File: src/rtl/alu_pkg.sv
// Shared ALU definitions: operation codes, default datapath width and the
// request bundle carried from a requester to the shared ALU.
package alu_pkg;

  localparam int XLEN = 32;

  // funct3 operation selects of the RV32I integer ALU
  localparam logic [2:0] F3_ADD  = 3'b000;
  localparam logic [2:0] F3_SLL  = 3'b001;
  localparam logic [2:0] F3_SLT  = 3'b010;
  localparam logic [2:0] F3_SLTU = 3'b011;
  localparam logic [2:0] F3_XOR  = 3'b100;
  localparam logic [2:0] F3_SR   = 3'b101;
  localparam logic [2:0] F3_OR   = 3'b110;
  localparam logic [2:0] F3_AND  = 3'b111;

  typedef struct packed {
    logic [XLEN-1:0] a;
    logic [XLEN-1:0] b;
    logic [2:0]      funct3;
    logic            shift_ctrl;
    logic            sub_ctrl;
  } alu_req_t;

  // What the ALU sees when nobody is granted: an ADD of two zeros
  localparam alu_req_t ALU_REQ_IDLE = '{
    a:          '0,
    b:          '0,
    funct3:     F3_ADD,
    shift_ctrl: 1'b0,
    sub_ctrl:   1'b0
  };

  // Increment that sticks at all-ones instead of wrapping
  function automatic logic [31:0] sat_inc(input logic [31:0] value);
    return (value == 32'hFFFF_FFFF) ? value : value + 32'd1;
  endfunction

endpackage

File: src/rtl/alu_share_arb_if.sv
// One requester port of the shared ALU: a request handshake carrying the
// operands and control, plus the response handshake returning the result.
// master = requester side, slave = arbiter side.
interface alu_share_arb_if #(
  parameter int XLEN = alu_pkg::XLEN
);
  logic            req_valid;
  logic            req_ready;
  logic [XLEN-1:0] req_a;
  logic [XLEN-1:0] req_b;
  logic [2:0]      req_funct3;
  logic            req_shift_ctrl;
  logic            req_sub_ctrl;
  logic            rsp_valid;
  logic            rsp_ready;
  logic [XLEN-1:0] rsp_data;

  modport master (
    output req_valid, req_a, req_b, req_funct3, req_shift_ctrl, req_sub_ctrl,
    output rsp_ready,
    input  req_ready, rsp_valid, rsp_data
  );

  modport slave (
    input  req_valid, req_a, req_b, req_funct3, req_shift_ctrl, req_sub_ctrl,
    input  rsp_ready,
    output req_ready, rsp_valid, rsp_data
  );
endinterface

File: src/rtl/alu_share_arb_rr_arb2.sv
// rr_arb2: two-way round-robin arbiter. The grant is combinational from the
// eligibility vector; the pointer names the port favoured on a tie and
// flips to the other port after every grant.
module rr_arb2 (
  input  logic       clk,
  input  logic       rst,
  input  logic [1:0] elig,
  output logic [1:0] grant
);

  logic rr_ptr_reg;

  // Lone eligible port always wins; on a tie the pointer decides
  always_comb begin
    grant = elig;
    if (elig == 2'b11) begin
      grant = rr_ptr_reg ? 2'b10 : 2'b01;
    end
  end

  // After granting port n, favour the other port; hold when idle
  always_ff @(posedge clk or posedge rst) begin
    if (rst) begin
      rr_ptr_reg <= 1'b0;
    end else if (grant[0]) begin
      rr_ptr_reg <= 1'b1;
    end else if (grant[1]) begin
      rr_ptr_reg <= 1'b0;
    end
  end

endmodule

File: src/rtl/alu_share_arb.sv
// alu_share_arb: shares one combinational RV32I ALU between two requesters
// (port 0 execute path, port 1 address/branch-compare path). One request
// per cycle is granted round-robin; its result is captured into that port's
// response register one cycle after acceptance.
// Optional build macro ALU_ARB_STATS_EN adds saturating grant/conflict
// counters on stat_grant0, stat_grant1 and stat_conflict.
module alu_share_arb
  import alu_pkg::*;
#(
  parameter int XLEN = alu_pkg::XLEN
) (
  input  logic             clk,
  input  logic             rst,
  alu_share_arb_if.slave   p0,
  alu_share_arb_if.slave   p1,
  output logic [XLEN-1:0]  alu_in1,
  output logic [XLEN-1:0]  alu_in2,
  output logic [2:0]       alu_funct3,
  output logic             alu_shift_ctrl,
  output logic             alu_sub_ctrl,
  input  logic [XLEN-1:0]  alu_result
`ifdef ALU_ARB_STATS_EN
  ,
  output logic [31:0]      stat_grant0,
  output logic [31:0]      stat_grant1,
  output logic [31:0]      stat_conflict
`endif
);

  alu_req_t        req [2];
  alu_req_t        sel;
  logic [1:0]      req_valid;
  logic [1:0]      rsp_ready;
  logic [1:0]      slot_free;
  logic [1:0]      elig;
  logic [1:0]      grant;
  logic [1:0]      rsp_valid_reg;
  logic [XLEN-1:0] rsp_data_reg [2];

  // Gather both ports into indexable form so the slot logic can be replicated
  assign req[0] = '{a: p0.req_a, b: p0.req_b, funct3: p0.req_funct3,
                    shift_ctrl: p0.req_shift_ctrl, sub_ctrl: p0.req_sub_ctrl};
  assign req[1] = '{a: p1.req_a, b: p1.req_b, funct3: p1.req_funct3,
                    shift_ctrl: p1.req_shift_ctrl, sub_ctrl: p1.req_sub_ctrl};
  assign req_valid = {p1.req_valid, p0.req_valid};
  assign rsp_ready = {p1.rsp_ready, p0.rsp_ready};

  genvar gi;
  generate
    for (gi = 0; gi < 2; gi++) begin : g_slot
      // A full slot still accepts if its consumer drains it this cycle
      assign slot_free[gi] = ~rsp_valid_reg[gi] | rsp_ready[gi];
      assign elig[gi]      = req_valid[gi] & slot_free[gi];

      // Response slot: refill on grant (overwrites a draining result), else release on drain
      always_ff @(posedge clk or posedge rst) begin
        if (rst) begin
          rsp_valid_reg[gi] <= 1'b0;
          rsp_data_reg[gi]  <= '0;
        end else if (grant[gi]) begin
          rsp_valid_reg[gi] <= 1'b1;
          rsp_data_reg[gi]  <= alu_result;
        end else if (rsp_ready[gi]) begin
          rsp_valid_reg[gi] <= 1'b0;
        end
      end
    end
  endgenerate

  rr_arb2 u_arb (
    .clk   (clk),
    .rst   (rst),
    .elig  (elig),
    .grant (grant)
  );

  // Steer the granted port's fields to the ALU; idle ADD of zeros otherwise
  always_comb begin
    sel = ALU_REQ_IDLE;
    if (grant[0]) begin
      sel = req[0];
    end else if (grant[1]) begin
      sel = req[1];
    end
  end

  assign alu_in1        = sel.a;
  assign alu_in2        = sel.b;
  assign alu_funct3     = sel.funct3;
  assign alu_shift_ctrl = sel.shift_ctrl;
  assign alu_sub_ctrl   = sel.sub_ctrl;

  assign p0.req_ready = grant[0];
  assign p1.req_ready = grant[1];
  assign p0.rsp_valid = rsp_valid_reg[0];
  assign p1.rsp_valid = rsp_valid_reg[1];
  assign p0.rsp_data  = rsp_data_reg[0];
  assign p1.rsp_data  = rsp_data_reg[1];

`ifdef ALU_ARB_STATS_EN
  // Saturating counts of grants per port and of two-way contention cycles
  always_ff @(posedge clk or posedge rst) begin
    if (rst) begin
      stat_grant0   <= '0;
      stat_grant1   <= '0;
      stat_conflict <= '0;
    end else begin
      if (grant[0]) stat_grant0   <= sat_inc(stat_grant0);
      if (grant[1]) stat_grant1   <= sat_inc(stat_grant1);
      if (&elig)    stat_conflict <= sat_inc(stat_conflict);
    end
  end
`endif

endmodule
File: src/flat_wrapper.sv
// flat-port wrapper written by rule: the top's interface ports become plain ports
module alu_share_arb_flat import alu_pkg::*;
#(
  parameter int XLEN = alu_pkg::XLEN
)
  (clk, rst, alu_in1, alu_in2, alu_funct3, alu_shift_ctrl, alu_sub_ctrl, alu_result, p0_req_valid, p0_req_a, p0_req_b, p0_req_funct3, p0_req_shift_ctrl, p0_req_sub_ctrl, p0_rsp_ready, p0_req_ready, p0_rsp_valid, p0_rsp_data, p1_req_valid, p1_req_a, p1_req_b, p1_req_funct3, p1_req_shift_ctrl, p1_req_sub_ctrl, p1_rsp_ready, p1_req_ready, p1_rsp_valid, p1_rsp_data);
  alu_share_arb_if #(.XLEN(XLEN)) p0_i ();
  alu_share_arb_if #(.XLEN(XLEN)) p1_i ();
  input  logic clk;
  input  logic rst;
  output logic [XLEN-1:0] alu_in1;
  output logic [XLEN-1:0] alu_in2;
  output logic [2:0] alu_funct3;
  output logic alu_shift_ctrl;
  output logic alu_sub_ctrl;
  input  logic [XLEN-1:0] alu_result;
  input wire logic [$bits(p0_i.req_valid)-1:0] p0_req_valid;
  input wire logic [$bits(p0_i.req_a)-1:0] p0_req_a;
  input wire logic [$bits(p0_i.req_b)-1:0] p0_req_b;
  input wire logic [$bits(p0_i.req_funct3)-1:0] p0_req_funct3;
  input wire logic [$bits(p0_i.req_shift_ctrl)-1:0] p0_req_shift_ctrl;
  input wire logic [$bits(p0_i.req_sub_ctrl)-1:0] p0_req_sub_ctrl;
  input wire logic [$bits(p0_i.rsp_ready)-1:0] p0_rsp_ready;
  output wire logic [$bits(p0_i.req_ready)-1:0] p0_req_ready;
  output wire logic [$bits(p0_i.rsp_valid)-1:0] p0_rsp_valid;
  output wire logic [$bits(p0_i.rsp_data)-1:0] p0_rsp_data;
  input wire logic [$bits(p1_i.req_valid)-1:0] p1_req_valid;
  input wire logic [$bits(p1_i.req_a)-1:0] p1_req_a;
  input wire logic [$bits(p1_i.req_b)-1:0] p1_req_b;
  input wire logic [$bits(p1_i.req_funct3)-1:0] p1_req_funct3;
  input wire logic [$bits(p1_i.req_shift_ctrl)-1:0] p1_req_shift_ctrl;
  input wire logic [$bits(p1_i.req_sub_ctrl)-1:0] p1_req_sub_ctrl;
  input wire logic [$bits(p1_i.rsp_ready)-1:0] p1_rsp_ready;
  output wire logic [$bits(p1_i.req_ready)-1:0] p1_req_ready;
  output wire logic [$bits(p1_i.rsp_valid)-1:0] p1_rsp_valid;
  output wire logic [$bits(p1_i.rsp_data)-1:0] p1_rsp_data;
  assign p0_i.req_valid = p0_req_valid;
  assign p0_i.req_a = p0_req_a;
  assign p0_i.req_b = p0_req_b;
  assign p0_i.req_funct3 = p0_req_funct3;
  assign p0_i.req_shift_ctrl = p0_req_shift_ctrl;
  assign p0_i.req_sub_ctrl = p0_req_sub_ctrl;
  assign p0_i.rsp_ready = p0_rsp_ready;
  assign p0_req_ready = p0_i.req_ready;
  assign p0_rsp_valid = p0_i.rsp_valid;
  assign p0_rsp_data = p0_i.rsp_data;
  assign p1_i.req_valid = p1_req_valid;
  assign p1_i.req_a = p1_req_a;
  assign p1_i.req_b = p1_req_b;
  assign p1_i.req_funct3 = p1_req_funct3;
  assign p1_i.req_shift_ctrl = p1_req_shift_ctrl;
  assign p1_i.req_sub_ctrl = p1_req_sub_ctrl;
  assign p1_i.rsp_ready = p1_rsp_ready;
  assign p1_req_ready = p1_i.req_ready;
  assign p1_rsp_valid = p1_i.rsp_valid;
  assign p1_rsp_data = p1_i.rsp_data;
  alu_share_arb #(.XLEN(XLEN)) u_core (.clk(clk), .rst(rst), .p0(p0_i), .p1(p1_i), .alu_in1(alu_in1), .alu_in2(alu_in2), .alu_funct3(alu_funct3), .alu_shift_ctrl(alu_shift_ctrl), .alu_sub_ctrl(alu_sub_ctrl), .alu_result(alu_result));
endmodule
File: config.mk
export PLATFORM = asap7
export DESIGN_NAME = alu_share_arb_flat
export DESIGN_NICKNAME = d
export VERILOG_FILES = /design/src/rtl/alu_pkg.sv /design/src/rtl/alu_share_arb_if.sv /design/src/rtl/alu_share_arb_rr_arb2.sv /design/src/rtl/alu_share_arb.sv /design/src/flat_wrapper.sv
export SDC_FILE = /design/constraint.sdc
export NUM_CORES = 1
export LEC_CHECK = 0
export BUFFER_PORTS_ARGS = -buffer_cell BUFx4_ASAP7_75t_R
export CORE_AREA = 1 1 12 12.2
export CORNER = BC
export CTS_CLUSTER_DIAMETER = 25
export CTS_CLUSTER_SIZE = 16
export DETAILED_ROUTE_END_ITERATION = 8
export DIE_AREA = 0 0 13 13.2
export PLACE_DENSITY = 0.85
export SYNTH_ARGS = -nofsm -noshare
export SYNTH_HDL_FRONTEND = slang
export SYNTH_SLANG_ARGS = --single-unit
export TNS_END_PERCENT = 100
File: constraint.sdc
# times in ps, capacitances in fF
create_clock -name clk -period 430 [get_ports clk]
set_input_delay 129 -clock clk [delete_from_list [all_inputs] [get_ports clk]]
set_output_delay 129 -clock clk [all_outputs]
set_load 10 [all_outputs]
# == After elaboration in Yosys (flattened, before gate mapping) ==
# Index checks and enable logic that the tools add are counted.
# totals
ff_bits,67
wordCells,25
# classes
n_eq_ne,1
mux,10
bitwise_logic,6
n_reduce_logical,3
# op_table
cell,count
$mux 69,2
$mux 1,6
$reduce_bool 2->1,3
$mux 2,2
$and 1x1->1,2
$eq 2x2->1 const B,1
$not 1->1,2
$or 1x1->1,2

# == Logic depth before layout (Yosys ltp) ==
# Gate-level depths: netlist of run 1.
# logic_depth
word_depth,7
depth_mapped,7
depth_no_buf,4

# == Hierarchy ==
# Synthesis of run 1 repeated with hierarchy kept, for this count alone.
# unflattened
cells_unflattened,407
area_unflattened_um2,54.923
# by_module_without_submodules
module,instances,cells_per_inst,area_each_um2,seq_area_each_um2
alu_share_arb,1,399,53.902,25.019
rr_arb2,1,8,1.021,0.379

# == Worst setup path after synthesis of run 1 ==
# No wires, ideal clock.
# synth_path
path_kind,input -> output
start,input p1_rsp_ready
end,output alu_in1[20]
arrival_ps,261.7
t_required_ps,301.0
slack_ps,39.3
stages,5
n_path_buf,1
path_cell_list,OAI21x1 -> OAI21x1 -> INVx1 -> BUFx2 -> AO22x2
# synth_lines
element,line,rtl
from (decl),flat_wrapper.sv:33,input wire logic [$bits(p1_i.rsp_ready)-1:0] p1_rsp_ready;
$or 1x1->1,alu_share_arb.sv:52,assign slot_free[gi] = ~rsp_valid_reg[gi] | rsp_ready[gi];
$and 1x1->1,alu_share_arb.sv:53,assign elig[gi] = req_valid[gi] & slot_free[gi];
$eq 2x2->1,alu_share_arb_rr_arb2.sv:16,if (elig == 2'b11) begin
$mux 2,alu_share_arb_rr_arb2.sv:16,
via p0_req_ready,flat_wrapper.sv:24,output wire logic [$bits(p0_i.req_ready)-1:0] p0_req_ready;
$mux 69,alu_share_arb.sv:80,if (grant[0]) begin
to (decl),flat_wrapper.sv:11,output logic [XLEN-1:0] alu_in1;
# The timed path passes the listed nets, and every way through them passes these cells.

# == Worst setup path after layout of run 1 ==
# layout_path
start,input p1_rsp_ready
end,output alu_shift_ctrl
# layout_via
elab_chain_len,6
# layout_lines
element,line,rtl
$or 1x1->1 (*),alu_share_arb.sv:52,
$and 1x1->1 (*),alu_share_arb.sv:53,
$eq 2x2->1,alu_share_arb_rr_arb2.sv:16,
$mux 2 (*),alu_share_arb_rr_arb2.sv:16,
$mux 69,alu_share_arb.sv:82,end else if (grant[1]) begin
$mux 69 (*),alu_share_arb.sv:80,
to (decl),flat_wrapper.sv:14,output logic alu_shift_ctrl;
# Mark *: on every way between the ends. The rest lies on a longest branch, timed or not.

==> results, run 1 <==
- For this run, the total global-route usage over all layers was measured as 14.4%.
- Setup violations remaining at the end of the flow were counted as 0.
- Of the total synthesized cell area, the portion taken by full adders, half adders and majority gates is 0%.
- The floorplan step defined a core boundary enclosing 121 µm².
- Along the worst path, the maximum fanout reaches 23.
- Dividing the synthesized area by the synthesized cell count gives 0.145 µm².
- The reported max-cap violation count is 0.
- For the worst setup path, the data required time is 301 ps.
- The number of cells produced by synthesis is 382.
- The most congested layer reported by global routing is M2.
- The library cell used as clock root buffer is BUFx4.
- The post-synthesis sequential area ratio is 45.9%.
- Clock-pin slew was measured on the worst setup and hold paths at 15 ps.
- After synthesis, the largest family of logic cells by area is compound AO/OA/AOI/OAI gates.
- The origin of the worst setup path is p1_rsp_ready.
- For this run, the number of Yosys warnings is 1.
- The routability congestion estimate from global placement is 0.708.
- The per-cell routed wire length is 2.46 µm.
- The via-per-instance ratio is 6.93.
- In this run, post-CTS hold repair placed 0 buffers.
- The flow ran to the end, and the final reports show no timing, DRC or antenna violations.
- The clock tree synthesis step divided the H-tree into 3 levels.
- The final antenna-violating net count is 0.
- Wire segments on M3 add up to 851 µm in the final route.
- The synthesized-area fraction occupied by ao, oa, aoi and oai cells is 36.3%.
- Measured along the x axis, the die boundary spans 13 µm.
- Clock skew on the completed layout was measured at 2.46 ps.
- The kind of start point of the critical path is an input port.
- Measured against its own limit, the worst slew margin works out to 29.6%.
- The quantity of I/O buffers inserted on ports is 312.
- The part of the power in registers is 24.0%.
- In the final routing, the length of wire on M2 measures 537 µm.
- The number of buffers on the longest clock path is 2.
- The number of distinct standard cells referenced by the synthesized netlist is 14.
- STA classifies the critical path endpoint as an output pin.
- In this run the core area contains 41 standard-cell rows.
- The startpoint of the worst register-to-register path is u_core.p1.rsp_valid.
- The routing usage on M3 is 24.6%.
- The share of total power consumed by net switching is 46.7%.
- The global-route M4 utilization is 12.0%.
- Once layout is complete, the utilization of the core stands at 75.7%.
- In the routed design, unresolved DRC markers number 0.
- The detailed router finished its first iteration with 133 violations.
- STA puts the critical path data arrival time at 289 ps.
- After detailed routing, the M4 layer carries 409 µm of wire.
- For the pin with the worst max-slew slack, the measured transition is 225 ps.
- The portion of the clock cycle consumed by the worst path in the final layout is 97.1%.
- The full die area is 172 µm².
- The number of global-route vias before repair is 5559.
- The detailed router placed 5765 vias in this run.
- The total overflow left after global routing is 0.
- The hold violation count in the final report is 0.
- The first global-routing pass estimated 3030 µm of wire.
- The number of cells on the worst reg-to-reg path is 4.
- The die boundary height is 13.2 µm.
- The reported leakage power is 48.7 nW.
- For this configuration, the core starts out at a cell density of 45.6%.
- The synthesized netlist devotes 5.32% of its cell area to simple gates.
- Wires add up to 2050 µm.
- Summing the areas of all xor and xnor instances in the mapped netlist gives 0% of the synthesized area.
- After synthesis the netlist holds a flip-flop and latch count of 67.
- The path class of the tightest hold or removal check is register to register.
- IR analysis of the VDD net gives a maximum drop of 9.17 mV.
- The number of antenna diodes in the final layout is 0.
- The setup check on the worst reg-to-reg path leaves a slack of 224 ps.
- The number of clock sinks is 67.
- Global routing consumed, on the M2 layer, 25.1% of the routing resources.
- The count of instances resized after the clock tree is built is 0.
- Counting I/O delays and the setup requirement, the final critical path takes 418 ps.
- Entering global routing, the biggest net connects 68 pins.
- At the later pin of the worst-skew pair, clock insertion delay measures 45 ps.
- The design draws 1.30 mW.
- The cell area after synthesis is 55.4 µm².
- The number of max-slew violations in the final report came to 0.
- The power per cell area is 14100 nW/µm².
- Setup repair after global routing left no endpoint under its margin.
- The type of the worst setup path is input port to output pin.
- The net load switching power is 606 µW.
- The clock network accounts for 13.3% of the total power.
- The number of ports placed on the die boundary is 313.
- The endpoint of the worst-slack reg-to-reg timing path is u_core.p0.rsp_data[24].
- Cells with a size suffix above 1 make up 59.3% of the layout.
- The number of setup buffers added after CTS is 0.
- Combinational cells account for 62.7% of the total power.
- The number of buffers inserted during clock tree synthesis is 9.
- The setup TNS is 0 ps.
- The internal power of the cells totals 691 µW.
- The area added between synthesis and finish is 65.9%.
- The most critical setup path has its endpoint at alu_shift_ctrl.
- The maximum frequency from static timing analysis is 2390 MHz.
- TritonCTS built the clock tree.
- In the final design database the tool counted 922 nets.
- Once detailed placement completed, the half-perimeter wirelength came to 1660 µm.
- The length of the first detailed-routing pass in iterations is 4.
## layout by cell type, fill, tap and decap left out, drive strengths merged
| master | Yosys | layout |
|---|---|---|
| OR3 | 32 | 32 |
| NOR2 | 1 | 1 |
| AO21 | 34 | 34 |
| DFFASRHQN | 67 | 67 |
| INV | 70 | 71 |
| OA21 | 33 | 33 |
| OAI21 | 3 | 3 |
| AO22 | 69 | 69 |
| TIEHI | 1 | 67 |
| OA211 | 33 | 33 |
| BUF | 39 | 340 |
## cells by family (layout without fill, tap and decap cells)
family / Yosys count / in the layout
buffers and inverters: 109 / 411
and+or+nand+nor: 33 / 33
AOI/OAI and AO/OA: 172 / 172
DFF: 67 / 67
other: 1 / 67
## power groups by stage
stage | Combinational, mW | Sequential (mW) | Clock, mW
floorplan | 0.570 | 0.314 | 0
global placement | 0.809 | 0.316 | 0
detailed placement | 0.811 | 0.316 | 0
CTS | 0.814 | 0.311 | 0.174
global route | 0.831 | 0.313 | 0.181
finish | 0.813 | 0.311 | 0.173
## worst max-delay path, stage by stage
cell and delay (ps):
BUFx4 17, OAI21x1 24, NOR2x2 30, BUFx6f 25
AO22x1 23, BUFx4 26
## cell type report
class	instances	area (µm²)
sequential	67	25.4
tap	82	2.39
fill	583	29.5
tie	67	2.93
timing repair buffer	326	33.3
clock inverter	1	0.0729
inverter	70	3.08
multi-input combinational	205	23.1
clock buffer	14	1.65
## synth_stat cells (all sizes together)
cell	instances	area share (%)
OA21	33	6.1
AO22	69	17
OR3	32	5.1
TIEHI	1	0.079
OA211	33	7.0
DFFASRHQN	67	46
OAI21	3	0.63
AO21	34	5.4
NOR2	1	0.26
INV	70	5.5
BUF	39	6.9
## metal layers
metal,vias up,part of all wire (%)
M5,2,12
M2,2930,26
M4,204,20
M3,622,42
M6,2,0
M7,-,0.24
M1,2005,-
## worst min-delay path by stage
stage                         from             endpoint  slack [ps]  depth (start not counted)
3_5_place_dp   u_core.p0.rsp_valid  u_core.p0.rsp_valid          45                          1
5_1_grt        u_core.p0.rsp_valid  u_core.p0.rsp_valid          46                          1
4_1_cts        u_core.p0.rsp_valid  u_core.p0.rsp_valid          45                          1
6_report       u_core.p0.rsp_valid  u_core.p0.rsp_valid          46                          1
2_1_floorplan  u_core.p0.rsp_valid  u_core.p0.rsp_valid          41                          1
3_3_place_gp   u_core.p0.rsp_valid  u_core.p0.rsp_valid          43                          1
## metrics by stage
step / worst slack, ps / instance area [µm²] / cells / hold slack (ps)
after floorplan: 39.3 / 58.3 / 448 / 40.7
after global placement: 22.3 / 90.2 / 817 / 42.9
after detailed placement: 21.0 / 90.2 / 817 / 44.9
after CTS: 19.9 / 91.9 / 832 / 45.4
after global routing: 11.0 / 91.9 / 832 / 46.2
final: 12.3 / 91.9 / 832 / 45.5
(Power assumes the default switching activity.)
==> run 2: changes to the inputs <==
Clock period 430 ps to 500 ps, I/O delays scaled along.
==> results, run 2 (synthesis gave the netlist of run 1 again) <==
- The remaining design rule violation count is 0.
- The die span in x is 13 µm.
- In this run the count of I/O pins placed on the die edge is 313.
- The smallest clock period supported by the final layout is computed as 461 ps.
- The global-route M4 utilization is 11.1%.
- Relative to the synthesized area, the layout overhead comes to 66.0%.
- Traced cell by cell, the critical path runs through BUFx4 > OAI21x1 > OAI21x1 > INVx1 > BUFx6f > AO22x1 > BUFx4.
- The commonest non-fill, non-tap cell in the layout is BUFx4.
- For this configuration, the core starts out at a cell density of 45.6%.
- The class of the worst hold path is register to register.
- After clock tree synthesis, the flow added hold-fix buffers numbering 0.
- The critical path endpoint category is an output pin.
- The hold violation count in the final report is 0.
- The overall track demand over capacity in global routing is 14.3%.
- The filler cells instantiated in the layout total 587.
- The number of max-slew violations in the final report is 0.
- The tree is rooted in a BUFx4.
- The number of global-route vias before repair came to 5705.
- The internal reg-to-reg setup slack is 315 ps.
- Leaving out fill and tap cells, the most frequent cells in the layout are BUFx4 (321), INVx1 (69), DFFASRHQNx1 (67), TIEHIx1 (67), AO22x2 (36).
- Counting along the longest clock path gives a buffer depth of 2.
- The final antenna-violating net count is 0.
- The tightest hold margin is 44.7 ps.
- The area after detailed placement is 89.7 µm².
- Between clock sinks in the finished design, the worst skew comes to 2.08 ps.
- The count of nets after finishing is 917.
- The relative slew slack is 29.3%.
- The portion of the clock cycle consumed by the worst path in the final layout is 92.2%.
- The number of antenna diodes in the final layout is 0.
- The largest net degree at the start of global routing is 71.
- The number of clock buffers added by TritonCTS is 9.
- The flow ran to the end, and the final reports show no timing, DRC or antenna violations.
- At the pin with the least slew margin, the transition time is 226 ps.
- The per-cell routed wire length is 2.47 µm.
- The finished cells cover 91.9 µm².
- Power spread over the standard cell area amounts to 12500 nW/µm².
- The placement row count is 41.
- CTS saw 67 sinks.
- The first routing iteration left 125 violations.
- The total global routing overflow is 0.
- Once layout is complete, the cells apart from fillers number 828.
- The full die area is 172 µm².
- The count of buffers added on input and output ports is 312.
- After detailed placement, the design holds a cell count of 812.
- After clock tree synthesis, the setup repair step added 0 buffers.
- The most congested layer reported by global routing is M2.
- The worst setup timing slack at the placement stage is 50.1 ps.
- The end-of-flow core utilization is 75.7%.
- Setup slack closes at 39.2 ps.
- The routed wire length is 2050 µm.
- After legalization and detailed placement, the total HPWL measured 1650 µm.
- Before antenna repair, the detailed router went through 4 iterations.
- The M2 usage in global routing is 25.0%.
- The data arrival time of the worst path is 311 ps.
- The H-tree depth is 3.
- STA classifies the critical path startpoint as an input port.
- The clock tree from TritonCTS is built.
- For this design the static power due to leakage is 48.9 nW.
- Setup violations remaining at the end of the flow were counted as 0.
- Setup repair after global routing left no endpoint under its margin.
- For this run, the slowest stage of the critical path takes 34 ps.
- The clock latency of the later-clocked register in the worst-skew pair is 45 ps.
- The clock transition at the register clock pins on the worst setup and hold paths after CTS is 16 ps.
- Of all nets on the critical path, the largest fanout is 70.
- The area inside the core boundary is 121 µm².
- The setup path with the least slack is of type input port to output pin.
- The first global-routing pass estimated 3020 µm of wire.
- For the final routed database, the setup TNS stands at 0 ps.
- The slowest library cell on the worst path is AO22x1.
- The via count is 5696.
- In this run, post-CTS repair resized a total of 0 instances.
- The post-route netlist has 59.1% of its cells at a drive strength greater than 1.
- The routability congestion estimate from global placement is 0.719.
- The total power consumption of the routed design is 1.15 mW.
- The routing usage on M3 is 23.8%.
- The reported max-cap violation count is 0.
- Derived from the worst setup path, the maximum achievable clock frequency is 2170 MHz.
- The via-per-instance ratio is 6.88.
- The die boundary height is 13.2 µm.
- VDD sags by at most 7.39 mV.
- For the worst setup path, the data required time is 350 ps.
run 2: path summary, 6_finish.rpt:
| check | startpoint | endpoint | cells past startpoint |
|---|---|---|---|
| min in group asynchronous | rst | u_core.p1.rsp_data[14] | 2 |
| setup reg to reg | u_core.p1.rsp_valid | u_core.p0.rsp_data[28] | 4 |
| max in group asynchronous | rst | u_core.p0.rsp_data[28] | 2 |
| hold / removal | u_core.p0.rsp_valid | u_core.p0.rsp_valid | 1 |
| hold reg to reg | u_core.p0.rsp_valid | u_core.p0.rsp_valid | 1 |
| setup / recovery | p1_req_valid | alu_in2[6] | 7 |
run 2: cell type report:
type	count	area [µm²]	area share, %
timing repair buffer	321	32.8	35.7
sequential	67	25.4	27.6
multi-input combinational	205	23.1	25.1
inverter	70	3.08	3.35
tie	67	2.93	3.19
tap	82	2.39	2.60
clock buffer	15	2.16	2.35
clock inverter	1	0.0875	0.0952
run 2: worst max-delay path: cells and delay by family:
family | cells | cell delay (ps)
buf+inv | 4 | 76
compound gates | 3 | 65
run 2: per-layer routing:
| layer | vias to the layer above | wire, µm |
|---|---|---|
| M1 | 1996 | - |
| M2 | 2878 | 552 |
| M3 | 606 | 842 |
| M4 | 216 | 373 |
| M5 | 0 | 276 |
| M6 | 0 | 0 |
| M7 | - | 0 |
run 2: power by group:
part | total, mW | leakage [nW] | internal, mW | switching, mW
Clock | 0.186 | 1.94 | 0.114 | 0.0725
Combinational | 0.695 | 39.0 | 0.260 | 0.435
Sequential | 0.268 | 7.96 | 0.251 | 0.0167
